## config.mk

```make
export PLATFORM = asap7
export DESIGN_NAME = light_sequencer
export DESIGN_NICKNAME = d
export VERILOG_FILES = /design/src/rtl/traffic_pkg.sv /design/src/rtl/light_sequencer.sv
export SDC_FILE = /design/constraint.sdc
export NUM_CORES = 1
export LEC_CHECK = 0
export ABC_CLOCK_PERIOD_IN_PS = 560
export BUFFER_PORTS_ARGS = -buffer_cell BUFx4_ASAP7_75t_R
export CORE_UTILIZATION = 40
export CORNER = TC
export CTS_CLUSTER_SIZE = 12
export DETAILED_ROUTE_END_ITERATION = 10
export PLACE_DENSITY = 0.68
export SLEW_MARGIN = 10
export SYNTH_ARGS = -nofsm -noshare
export SYNTH_HDL_FRONTEND = slang
export SYNTH_SLANG_ARGS = --single-unit
```

## constraint.sdc

```tcl
# times in ps, capacitances in fF
create_clock -name clk -period 560 [get_ports clk]
set_input_delay 56 -clock clk [delete_from_list [all_inputs] [get_ports clk]]
set_output_delay 56 -clock clk [all_outputs]
set_load 2 [all_outputs]
```

## src/rtl/traffic_pkg.sv

```systemverilog
// Shared definitions for the intersection controller and its down-counter.
package traffic_pkg;

   localparam int TW = 6;

   typedef enum logic [2:0] {
      NS_G   = 3'd0,
      NS_Y   = 3'd1,
      AR1    = 3'd2,
      EW_G   = 3'd3,
      EW_Y   = 3'd4,
      AR2    = 3'd5,
      FL_ON  = 3'd6,
      FL_OFF = 3'd7
   } phase_t;

   localparam logic [2:0] RED = 3'b100;
   localparam logic [2:0] YEL = 3'b010;
   localparam logic [2:0] GRN = 3'b001;
   localparam logic [2:0] OFF = 3'b000;

endpackage

```

## src/rtl/light_sequencer.sv

```systemverilog
// Traffic phase sequencer: commands phase durations to the down-counter and
// advances when the returned count reaches zero.
//
//  state  | meaning
//  -------+--------------------------------------------
//  NS_G   | north-south green, east-west red
//  NS_Y   | north-south yellow, east-west red
//  AR1    | all-red clearance before east-west green
//  EW_G   | east-west green, north-south red
//  EW_Y   | east-west yellow, north-south red
//  AR2    | all-red clearance before north-south green
//  FL_ON  | night mode, both yellow
//  FL_OFF | night mode, both dark
module light_sequencer
   import traffic_pkg::*;
#(
   parameter int T_NS_GREEN  = 30,
   parameter int T_EW_GREEN  = 25,
   parameter int T_YELLOW    = 3,
   parameter int T_ALL_RED   = 2,
   parameter int T_FLASH_ON  = 4,
   parameter int T_FLASH_OFF = 5
) (
   input  logic          clk,
   input  logic          reset,
   input  logic          night,
   input  logic [TW-1:0] counter_value,
   output logic [TW-1:0] timer_value,
   output logic [2:0]    phase,
   output logic [2:0]    ns_light,
   output logic [2:0]    ew_light,
   output logic          phase_done
);

   // The counter only reloads when timer_value changes, so any two durations
   // that can follow each other must differ.
   localparam bit BAD_RANGE =
      (T_NS_GREEN  < 1) || (T_NS_GREEN  > 63) ||
      (T_EW_GREEN  < 1) || (T_EW_GREEN  > 63) ||
      (T_YELLOW    < 1) || (T_YELLOW    > 63) ||
      (T_ALL_RED   < 1) || (T_ALL_RED   > 63) ||
      (T_FLASH_ON  < 1) || (T_FLASH_ON  > 63) ||
      (T_FLASH_OFF < 1) || (T_FLASH_OFF > 63);

   localparam bit BAD_ADJACENT =
      (T_YELLOW == T_NS_GREEN) || (T_YELLOW == T_EW_GREEN) ||
      (T_YELLOW == T_ALL_RED) ||
      (T_ALL_RED == T_NS_GREEN) || (T_ALL_RED == T_EW_GREEN) ||
      (T_FLASH_ON == T_NS_GREEN) || (T_FLASH_ON == T_EW_GREEN) ||
      (T_FLASH_ON == T_YELLOW) || (T_FLASH_ON == T_ALL_RED) ||
      (T_FLASH_ON == T_FLASH_OFF) ||
      (T_FLASH_OFF == T_ALL_RED);

   if (BAD_RANGE) begin : g_bad_range
      $error("light_sequencer: every duration must be in 1..63");
   end

   if (BAD_ADJACENT) begin : g_bad_adjacent
      $error("light_sequencer: adjacent phase durations must differ");
   end

   phase_t        state;
   phase_t        succ;
   phase_t        state_nxt;
   logic [TW-1:0] dur_nxt;
   logic          armed;
   logic          advance;

   assign phase = state;

   // Next-phase selection, duration of that phase, and light decode.
   always_comb begin
      succ      = state;
      dur_nxt   = timer_value;
      ns_light  = OFF;
      ew_light  = OFF;
      advance   = armed && (counter_value == '0);

      case (state)
         NS_G: begin
            ns_light = GRN;
            ew_light = RED;
            succ     = night ? FL_ON : NS_Y;
         end
         NS_Y: begin
            ns_light = YEL;
            ew_light = RED;
            succ     = night ? FL_ON : AR1;
         end
         AR1: begin
            ns_light = RED;
            ew_light = RED;
            succ     = night ? FL_ON : EW_G;
         end
         EW_G: begin
            ns_light = RED;
            ew_light = GRN;
            succ     = night ? FL_ON : EW_Y;
         end
         EW_Y: begin
            ns_light = RED;
            ew_light = YEL;
            succ     = night ? FL_ON : AR2;
         end
         AR2: begin
            ns_light = RED;
            ew_light = RED;
            succ     = night ? FL_ON : NS_G;
         end
         FL_ON: begin
            ns_light = YEL;
            ew_light = YEL;
            succ     = FL_OFF;
         end
         FL_OFF: begin
            succ     = night ? FL_ON : AR2;
         end
         default: begin
            succ     = NS_G;
         end
      endcase

      case (succ)
         NS_G:    dur_nxt = TW'(T_NS_GREEN);
         NS_Y:    dur_nxt = TW'(T_YELLOW);
         AR1:     dur_nxt = TW'(T_ALL_RED);
         EW_G:    dur_nxt = TW'(T_EW_GREEN);
         EW_Y:    dur_nxt = TW'(T_YELLOW);
         AR2:     dur_nxt = TW'(T_ALL_RED);
         FL_ON:   dur_nxt = TW'(T_FLASH_ON);
         FL_OFF:  dur_nxt = TW'(T_FLASH_OFF);
         default: dur_nxt = TW'(T_NS_GREEN);
      endcase

      state_nxt = advance ? succ : state;
   end

   // Phase register; armed blocks a leftover zero from the previous phase
   // from advancing on the entry edge.
   always_ff @(posedge clk or posedge reset) begin
      if (reset) begin
         state       <= NS_G;
         timer_value <= TW'(T_NS_GREEN);
         armed       <= 1'b0;
         phase_done  <= 1'b0;
      end else begin
         state      <= state_nxt;
         phase_done <= advance;
         if (advance) begin
            timer_value <= dur_nxt;
            armed       <= 1'b0;
         end else begin
            armed       <= 1'b1;
         end
      end
   end

endmodule

```

==> results of run 1 <==
[layer usage]
layer	wire, um	part of all wire	track usage	up-vias
M1	-	-	-	248
M2	64	0.39	0.1118	331
M3	69	0.42	0.09035	44
M4	18	0.11	0.02000	10
M5	10	0.061	0.03996	0
M6	0	0	0	0
M7	0	0	0	-
[cell type report]
type                    count  area (um2)  area share
flip-flops and latches      9       3.412      0.2955
repair buffers             23       2.347      0.2033
multi-input cells          34       3.528      0.3056
tie cells                  10      0.4374     0.03788
inverters                  12      0.5978     0.05177
clock buffers               4      0.2916     0.02525
well taps                  32      0.9331     0.08081
[per-stage QoR]
step                      instances  hold slack, ps  total power, mW
after floorplan                  70           54.75          0.04145
after global placement          120           56.45          0.05395
after detailed placement        120           56.89          0.05406
after CTS                       124           40.80          0.06782
after global routing            124           41.49          0.07011
final                           124           40.39          0.06736
[worst max-delay path: stages, from the launching register on]
cell	delay, ps
DFFASRHQNx1	94
INVx1	38
AND2x2	33
AO21x1	21
BUFx4	28
[flip-flops by register name, summed over array words and instances (netlist names)]
register / flops
phase_done: 1
phase: 3
armed: 1
timer_value: 4
[cells in the mapped netlist (2+ instances only)]
master | number | area share
NAND2x1 | 2 | 0.022
AO21x1 | 4 | 0.044
OR3x1 | 5 | 0.055
INVx1 | 11 | 0.060
OAI21x1 | 2 | 0.029
OA211x2 | 3 | 0.044
DFFASRHQNx1 | 9 | 0.43
OA21x2 | 4 | 0.051
AND2x2 | 2 | 0.022
AND3x1 | 4 | 0.044
BUFx2 | 5 | 0.046
[path summary, 6_finish.rpt]
check / startpoint / to / slack, ps
max reg2reg: phase[1]$_DFFE_PP0P_ / timer_value[3]$_DFFE_PP1P_ / 334
max in group asynchronous: reset / timer_value[1]$_DFFE_PP1P_ / 473
min reg2reg: timer_value[3]$_DFFE_PP1P_ / timer_value[3]$_DFFE_PP1P_ / 56
max: phase[0]$_DFFE_PP0P_ / ns_light[1] / 249
min: reset / timer_value[0]$_DFFE_PP0P_ / 40
min in group clk: timer_value[3]$_DFFE_PP1P_ / timer_value[3]$_DFFE_PP1P_ / 56
[cell families (layout without fill, tap and decap cells)]
kind of cell,Yosys count,after routing,synth area share
other,2,10,0.01095
flip-flops,9,9,0.4270
XOR/XNOR,2,2,0.04015
AO/OA/AOI/OAI,16,16,0.2172
buffers and inverters,17,39,0.1204
AND/OR/NAND/NOR,16,16,0.1843
[power breakdown]
part           internal, mW  switching, mW  total [mW]
Clock               0.00722        0.00676      0.0140
Combinational        0.0174         0.0124      0.0299
Sequential           0.0192        0.00430      0.0235
Total                0.0438         0.0235      0.0674
==> out/metrics.cfg, run 1 <==
[cts]
hold_buffers=0
numCtsBuffers=3
post-cts-setup-buffers=0
clkSinkCount=9
tritoncts=built
worstSkewPairLatency_ps=39
clock_path_buffers=2
cts_root_buffer=BUFx2
path_clk_slew_ps=18
post_cts_resize_count=0
h-tree-depth=1

[timing]
final_max_slew_viol_count=0
rsz0062_at_grt=no
fin_crit_ps=310.6
finClkSkew_ps=2.165
worst_slack_ps=249.4
worst_slew_pin_slew_ps=89.50
slew_headroom=0.7203
finalSetupViolations=0
setup_tns_ps=0
fmax_ghz=3.220
hold_viol=0
finalCritPeriodShare=0.5546

[routing]
wl_per_cell_um=1.315
ant_nets=0
drt-pass1-iter-count=2
drc=0
wl_um=163
viasPerCell=5.105
drt-initial-drc-count=9
vias=633

[final_layout]
drive_above_1_share=0.4348
final_nets=102
finish.utilization=0.6037
areaGrowthSynthToFinish_pct=44.52
final_common_cell=BUFx4
stdcell_area_um2=11.55
n_antenna_cell=0
layout_common_cells=BUFx4, INVx1, DFFASRHQNx1, TIEHIx1, OR3x1
fillers=126

[outcome]
status=completed

[power]
p_leak_nw=8.942
power_density_nw_per_um2=5833
vdd_drop_max_mv=1.249

[worst_setup_path]
reg2reg_depth=4
crit_fanout=10
end_kind=primary output
critPathArrivalTime_ps=255
required_ps=504
worstSetupPathType=flip-flop to primary output
startpoint_type=flip-flop

[floorplanning]
initial_core_util=0.4177
die_x_um=6.469
ios=25
row_count=16
die_y_um=6.469
dieArea_um2=41.85
coreArea_um2=19.13

[logic_synthesis]
synth_cell_types=22
synthFlopType=DFFASRHQNx1
yosys_warnings=2
ys_ff_latch=9
syn_area_per_cell_um2=0.1289
postSynthCellCount=62
synth_seq_area_share=0.4270
async_reset_ff_frac=1.000
synth.cell_area_um2=7.990

[placement]
place_hpwl_um=127.4
placed_cell_area_um2=11.26
place.gp.congestion=0.4784
post-place-ws_ps=299.0
placement.io_buffers=23

[global_routing]
grt_max_degree=12
first_global_vias=620
globalRouteOverflowTotal=0
track_usage=0.05250
grt_pass1_wl_um=275

[job]
drv_cap=0

[worst_hold_path]
min_path_type=input port to asynchronous set/reset pin

Power figures use the tool's default switching activity.
==> inputs of run 2 (changes only) <==
Settings changed: ABC_CLOCK_PERIOD_IN_PS 560 to 320.
Clock period 560 ps to 320 ps, I/O delays scaled along.
==> run 2 against run 1 <==
Net effect: non-clock buffer count unchanged; critical endpoint unchanged; highest routed layer unchanged; utilization unchanged; clock-buffer cell count stayed put; worst hold slack worse by 25 ps; via count is 0.32% lower.
==> out/metrics.cfg, run 2 (synthesis gave the netlist of run 1 again) <==
[timing]
slew_headroom=0.7205  ; about the same
rsz0062_at_grt=no
fmax_ghz=3.522
setup_tns_ps=0  ; unchanged
whs_ps=15.05  ; -25.33 ps
fin_crit_ps=283.9
hold_viol=0  ; unchanged
finalSetupViolations=0  ; unchanged
worst_slew_pin_slew_ps=89.44  ; -0.06830 ps
final_max_slew_viol_count=0  ; unchanged
finalCritPeriodShare=0.8873
finClkSkew_ps=2.277  ; +0.1124 ps

[routing]
vias=631  ; -0.32%
drc=0  ; unchanged
drt-pass1-iter-count=2  ; unchanged
m3_wirelength_um=68  ; -1.4%
ant_nets=0  ; unchanged
viasPerCell=5.089  ; -0.32%
wl_per_cell_um=1.290  ; -1.8%
wl_um=160  ; -1.8%
wl_m4_um=18  ; unchanged
m2_length_um=61  ; -4.7%
drt-initial-drc-count=16  ; +7

[global_routing]
first_global_vias=627  ; +1.1%
globalRouteOverflowTotal=0  ; unchanged
track_usage=0.05269  ; +0.0001842
grt_pass1_wl_um=273  ; -0.73%
grt_max_degree=12  ; unchanged

[cts]
h-tree-depth=1  ; unchanged
post_cts_resize_count=0  ; unchanged
post-cts-setup-buffers=0  ; unchanged
path_clk_slew_ps=18  ; about the same
tritoncts=built
clock_path_buffers=2  ; unchanged
numCtsBuffers=3  ; unchanged
cts_root_buffer=BUFx2
clkSinkCount=9  ; unchanged
hold_buffers=0  ; unchanged
worstSkewPairLatency_ps=39  ; about the same

[power]
p_int_mw=0.07673  ; +75%
switching_power_mw=0.04093  ; +74%
power_frac_comb=0.444  ; about the same
p_sw_frac=0.3478  ; -0.001101
p_leak_nw=8.942  ; unchanged
clkPwrFrac=0.206  ; about the same
vdd_drop_max_mv=2.907  ; +130%
power.total_mw=0.1177  ; +75%
p_seq_frac=0.350  ; about the same
power_density_nw_per_um2=10190  ; +75%

[final_layout]
areaGrowthSynthToFinish_pct=44.52  ; unchanged
fillers=113  ; -10%
largest_reg_flops=4  ; unchanged
n_antenna_cell=0  ; unchanged
largest_register=timer_value
layout_common_cells=BUFx4, INVx1, DFFASRHQNx1, TIEHIx1, OR3x1
fin_cells=124  ; unchanged
final_nets=102  ; unchanged
drive_above_1_share=0.4348  ; unchanged
final_common_cell=BUFx4

[job]
drv_cap=0  ; unchanged

[worst_setup_path]
max_stage_delay_ps=93  ; -2 ps
required_ps=288  ; -216 ps
rrSetupSlack_ps=94  ; -240 ps
reg2reg_depth=4  ; unchanged
r2r_end=timer_value[3]$_DFFE_PP1P_
worstSetupPathType=flip-flop to primary output
crit_fanout=10  ; unchanged
timing.rr.start=phase[1]$_DFFE_PP0P_
critPathArrivalTime_ps=252  ; -3 ps
cp_cell_sequence=INVx1 -> AND2x2 -> AO21x1 -> BUFx4
startpoint_type=flip-flop
end_kind=primary output
crit_slowest_cell=DFFASRHQNx1

[outcome]
status=completed

[placement]
placement.io_buffers=23  ; unchanged
dp_cells=120  ; unchanged
place.gp.congestion=0.4782  ; about the same
place_hpwl_um=126.8  ; -0.47%

[floorplanning]
die_y_um=6.469  ; unchanged
ios=25  ; unchanged
die_x_um=6.469  ; unchanged
initial_core_util=0.4177  ; unchanged
dieArea_um2=41.85  ; unchanged
row_count=16  ; unchanged
coreArea_um2=19.13  ; unchanged

[worst_hold_path]
min_path_type=input port to asynchronous set/reset pin

run 2: worst max-delay path by stage:
stage          slack [ps]                  from                    endpoint
3_5_place_dp           83  phase[0]$_DFFE_PP0P_                 ns_light[1]
6_report               36  phase[0]$_DFFE_PP0P_                 ns_light[1]
3_3_place_gp           86  phase[0]$_DFFE_PP0P_                 ns_light[1]
5_1_grt                25  phase[0]$_DFFE_PP0P_                 ns_light[1]
2_1_floorplan         110  phase[1]$_DFFE_PP0P_  timer_value[3]$_DFFE_PP1P_
4_1_cts                36  phase[0]$_DFFE_PP0P_                 ns_light[1]
run 2: through the flow:
step	setup WS (ps)	instance area, um2	utilization
floorplan	109.6	8.340	-
global placement	85.79	11.26	0.5884
detailed placement	82.76	11.26	0.5884
CTS	36.16	11.55	0.6037
global route	25.35	11.55	0.6037
finish	36.05	11.55	0.6037
run 2: cell type report:
class	count	area, um2	area share
Clock buffer	4	0.2916	0.02525
Inverter	12	0.5978	0.05177
Multi-Input combinational cell	34	3.528	0.3056
Sequential cell	9	3.412	0.2955
Tap cell	32	0.9331	0.08081
Tie cell	10	0.4374	0.03788
Timing Repair Buffer	23	2.347	0.2033
run 2: worst max-delay path: cells and delay by family, from the launching register on:
family	cells	cell delay [ps]
compound gates	1	21
simple gates	1	33
buf+inv	2	65
flops	1	93
run 2: power by group through the flow:
stage	Sequential (mW)	Clock, mW	Combinational (mW)
floorplan	0.0370	0	0.0356
global placement	0.0418	0	0.0526
detailed placement	0.0420	0	0.0526
CTS	0.0412	0.0245	0.0528
global route	0.0418	0.0260	0.0549
finish	0.0411	0.0243	0.0522
run 2: metal layers:
layer,track usage,part of all wire,up-vias
M1,-,-,248
M2,0.1092,0.38,328
M3,0.09265,0.43,45
M4,0.01800,0.11,10
M5,0.04303,0.069,0
M6,0,0,0
M7,0,0,-
==> inputs of run 3 (changes only) <==
Settings changed: CORE_UTILIZATION 40 to 35, HOLD_SLACK_MARGIN from default to 12.0, PLACE_DENSITY 0.68 to default, SLEW_MARGIN 10 to 20.
==> run 3 against run 2 <==
Net effect: combinational power about the same; critical path type unchanged; utilization shrank 6.5 points; register-to-register slack hardly changed.
==> out/metrics.cfg, run 3 (synthesis gave the netlist of run 1 again) <==
[routing]
ant_nets=0  ; unchanged
m2_length_um=66  ; +8.2%
wl_um=160  ; unchanged
drt-initial-drc-count=4  ; -12
viasPerCell=4.889  ; -3.9%
vias=616  ; -2.4%
wl_per_cell_um=1.270  ; -1.6%
drt-pass1-iter-count=2  ; unchanged
m3_wirelength_um=60  ; -12%
drc=0  ; unchanged
wl_m4_um=25  ; +39%

[final_layout]
final_nets=102  ; unchanged
seq_area_um2=3.412  ; unchanged
layout_common_cells=BUFx4, INVx1, DFFASRHQNx1, TIEHIx1, OR3x1
areaGrowthSynthToFinish_pct=45.25
multi_input_area_um2=3.528  ; unchanged
drive_above_1_share=0.4348  ; unchanged
finish.utilization=0.5382  ; -0.06546
largest_reg_flops=4  ; unchanged
largest_register=timer_value
final_common_cell=BUFx4
fillers=141  ; +25%
n_antenna_cell=0  ; unchanged

[global_routing]
grt_max_degree=12  ; unchanged
grt_pass1_wl_um=255  ; -6.6%
first_global_vias=592  ; -5.6%
track_usage=0.04586  ; -0.006828
globalRouteOverflowTotal=0  ; unchanged

[worst_setup_path]
cp_cell_sequence=INVx1 -> AND2x2 -> AO21x1 -> BUFx4
crit_slowest_cell=DFFASRHQNx1
max_stage_delay_ps=92  ; about the same
crit_fanout=10  ; unchanged
rrSetupSlack_ps=95  ; about the same
worstSetupPathType=flip-flop to primary output
startpoint_type=flip-flop
reg2reg_depth=4  ; unchanged
end_kind=primary output
r2r_end=timer_value[3]$_DFFE_PP1P_
path_delay_family=flip-flops
critPathArrivalTime_ps=250  ; -2 ps
required_ps=288  ; about the same
timing.rr.start=phase[1]$_DFFE_PP0P_
cp_num_buf_inv=2  ; unchanged

[floorplanning]
die_x_um=6.777  ; +4.8%
row_count=17  ; +1
coreArea_um2=21.56  ; +13%
dieArea_um2=45.93  ; +9.7%
ios=25  ; unchanged
initial_core_util=0.3705  ; -0.04717
die_y_um=6.777  ; +4.8%

[power]
p_leak_nw=8.942  ; unchanged
p_int_mw=0.07674  ; about the same
power.total_mw=0.1178  ; +0.15%
power_frac_comb=0.444  ; about the same
vdd_drop_max_mv=2.258  ; -22%
clkPwrFrac=0.206  ; about the same
switching_power_mw=0.04110  ; +0.42%
p_sw_frac=0.3487  ; +0.0009223
p_seq_frac=0.350  ; about the same
power_density_nw_per_um2=10150  ; -0.35%

[timing]
whs_ps=15.44  ; +0.3842 ps
fin_crit_ps=281.5  ; -2.428 ps
worst_slew_pin_slew_ps=92.50  ; +3.060 ps
slew_headroom=0.7109  ; -0.009564
finClkSkew_ps=2.283  ; +0.005810 ps
rsz0062_at_grt=no
finalSetupViolations=0  ; unchanged
finalCritPeriodShare=0.8797  ; -0.007587
fmax_ghz=3.552  ; +0.86%
final_max_slew_viol_count=0  ; unchanged
setup_tns_ps=0  ; unchanged
hold_viol=0  ; unchanged

[placement]
place.gp.congestion=0.4791  ; +0.19%
placement.io_buffers=23  ; unchanged
place_hpwl_um=128.2  ; +1.1%

[cts]
worstSkewPairLatency_ps=39  ; about the same
cts_root_buffer=BUFx2
tritoncts=built
clkSinkCount=9  ; unchanged
post-cts-setup-buffers=0  ; unchanged
clock_path_buffers=2  ; unchanged
post_cts_resize_count=0  ; unchanged
h-tree-depth=1  ; unchanged
hold_buffers=0  ; unchanged
path_clk_slew_ps=19  ; about the same
numCtsBuffers=3  ; unchanged

[worst_hold_path]
min_path_type=input port to asynchronous set/reset pin

[outcome]
status=completed

[job]
drv_cap=0  ; unchanged

run 3: cell counts in the layout (fill, tap and decap cells not counted):
Identical to the previous run, type by type.
run 3: how the worst max path moves through the flow:
| stage | startpoint | to | slack [ps] | depth (start not counted) |
|---|---|---|---|---|
| 2_1_floorplan | phase[1]$_DFFE_PP0P_ | timer_value[3]$_DFFE_PP1P_ | 110 | 5 |
| 3_3_place_gp | phase[0]$_DFFE_PP0P_ | ns_light[1] | 85 | 4 |
| 3_5_place_dp | phase[0]$_DFFE_PP0P_ | ns_light[1] | 82 | 4 |
| 4_1_cts | phase[0]$_DFFE_PP0P_ | ns_light[1] | 37 | 4 |
| 5_1_grt | phase[0]$_DFFE_PP0P_ | ns_light[1] | 28 | 4 |
| 6_report | phase[0]$_DFFE_PP0P_ | ns_light[1] | 38 | 4 |
run 3: routing by layer:
metal / GRT usage / share of wire
M6: 0 / 0
M2: 0.1010 / 0.41
M3: 0.07473 / 0.38
M5: 0.02857 / 0.044
M7: 0 / 0
M4: 0.02502 / 0.16
run 3: cell type report:
cell class,instances,area share
timing repair buffer,23,0.2023
tie,10,0.03769
sequential,9,0.2940
inverter,12,0.05151
multi-input combinational,34,0.3040
clock buffer,4,0.02513
tap,34,0.08543
run 3: through the flow:
step	setup WS [ps]	instance area, um2	instances
after floorplan	109.6	8.340	70
after global placement	84.72	11.31	122
after detailed placement	82.17	11.31	122
after CTS	37.34	11.61	126
after global routing	28.19	11.61	126
final	38.48	11.61	126
run 3: worst register-to-register path, stage by stage, from the launching register on:
cell and delay [ps]:
DFFASRHQNx1 88, INVx1 40, OA21x2 38, OR3x1 33, OAI21x1 9
run 3: power groups by stage:
stage          Combinational (mW)  Sequential (mW)  Clock [mW]
4_1_cts                    0.0530           0.0414      0.0244
2_1_floorplan              0.0356           0.0370           0
3_3_place_gp               0.0528           0.0420           0
6_report                   0.0523           0.0412      0.0243
3_5_place_dp               0.0527           0.0422           0
5_1_grt                    0.0548           0.0419      0.0255
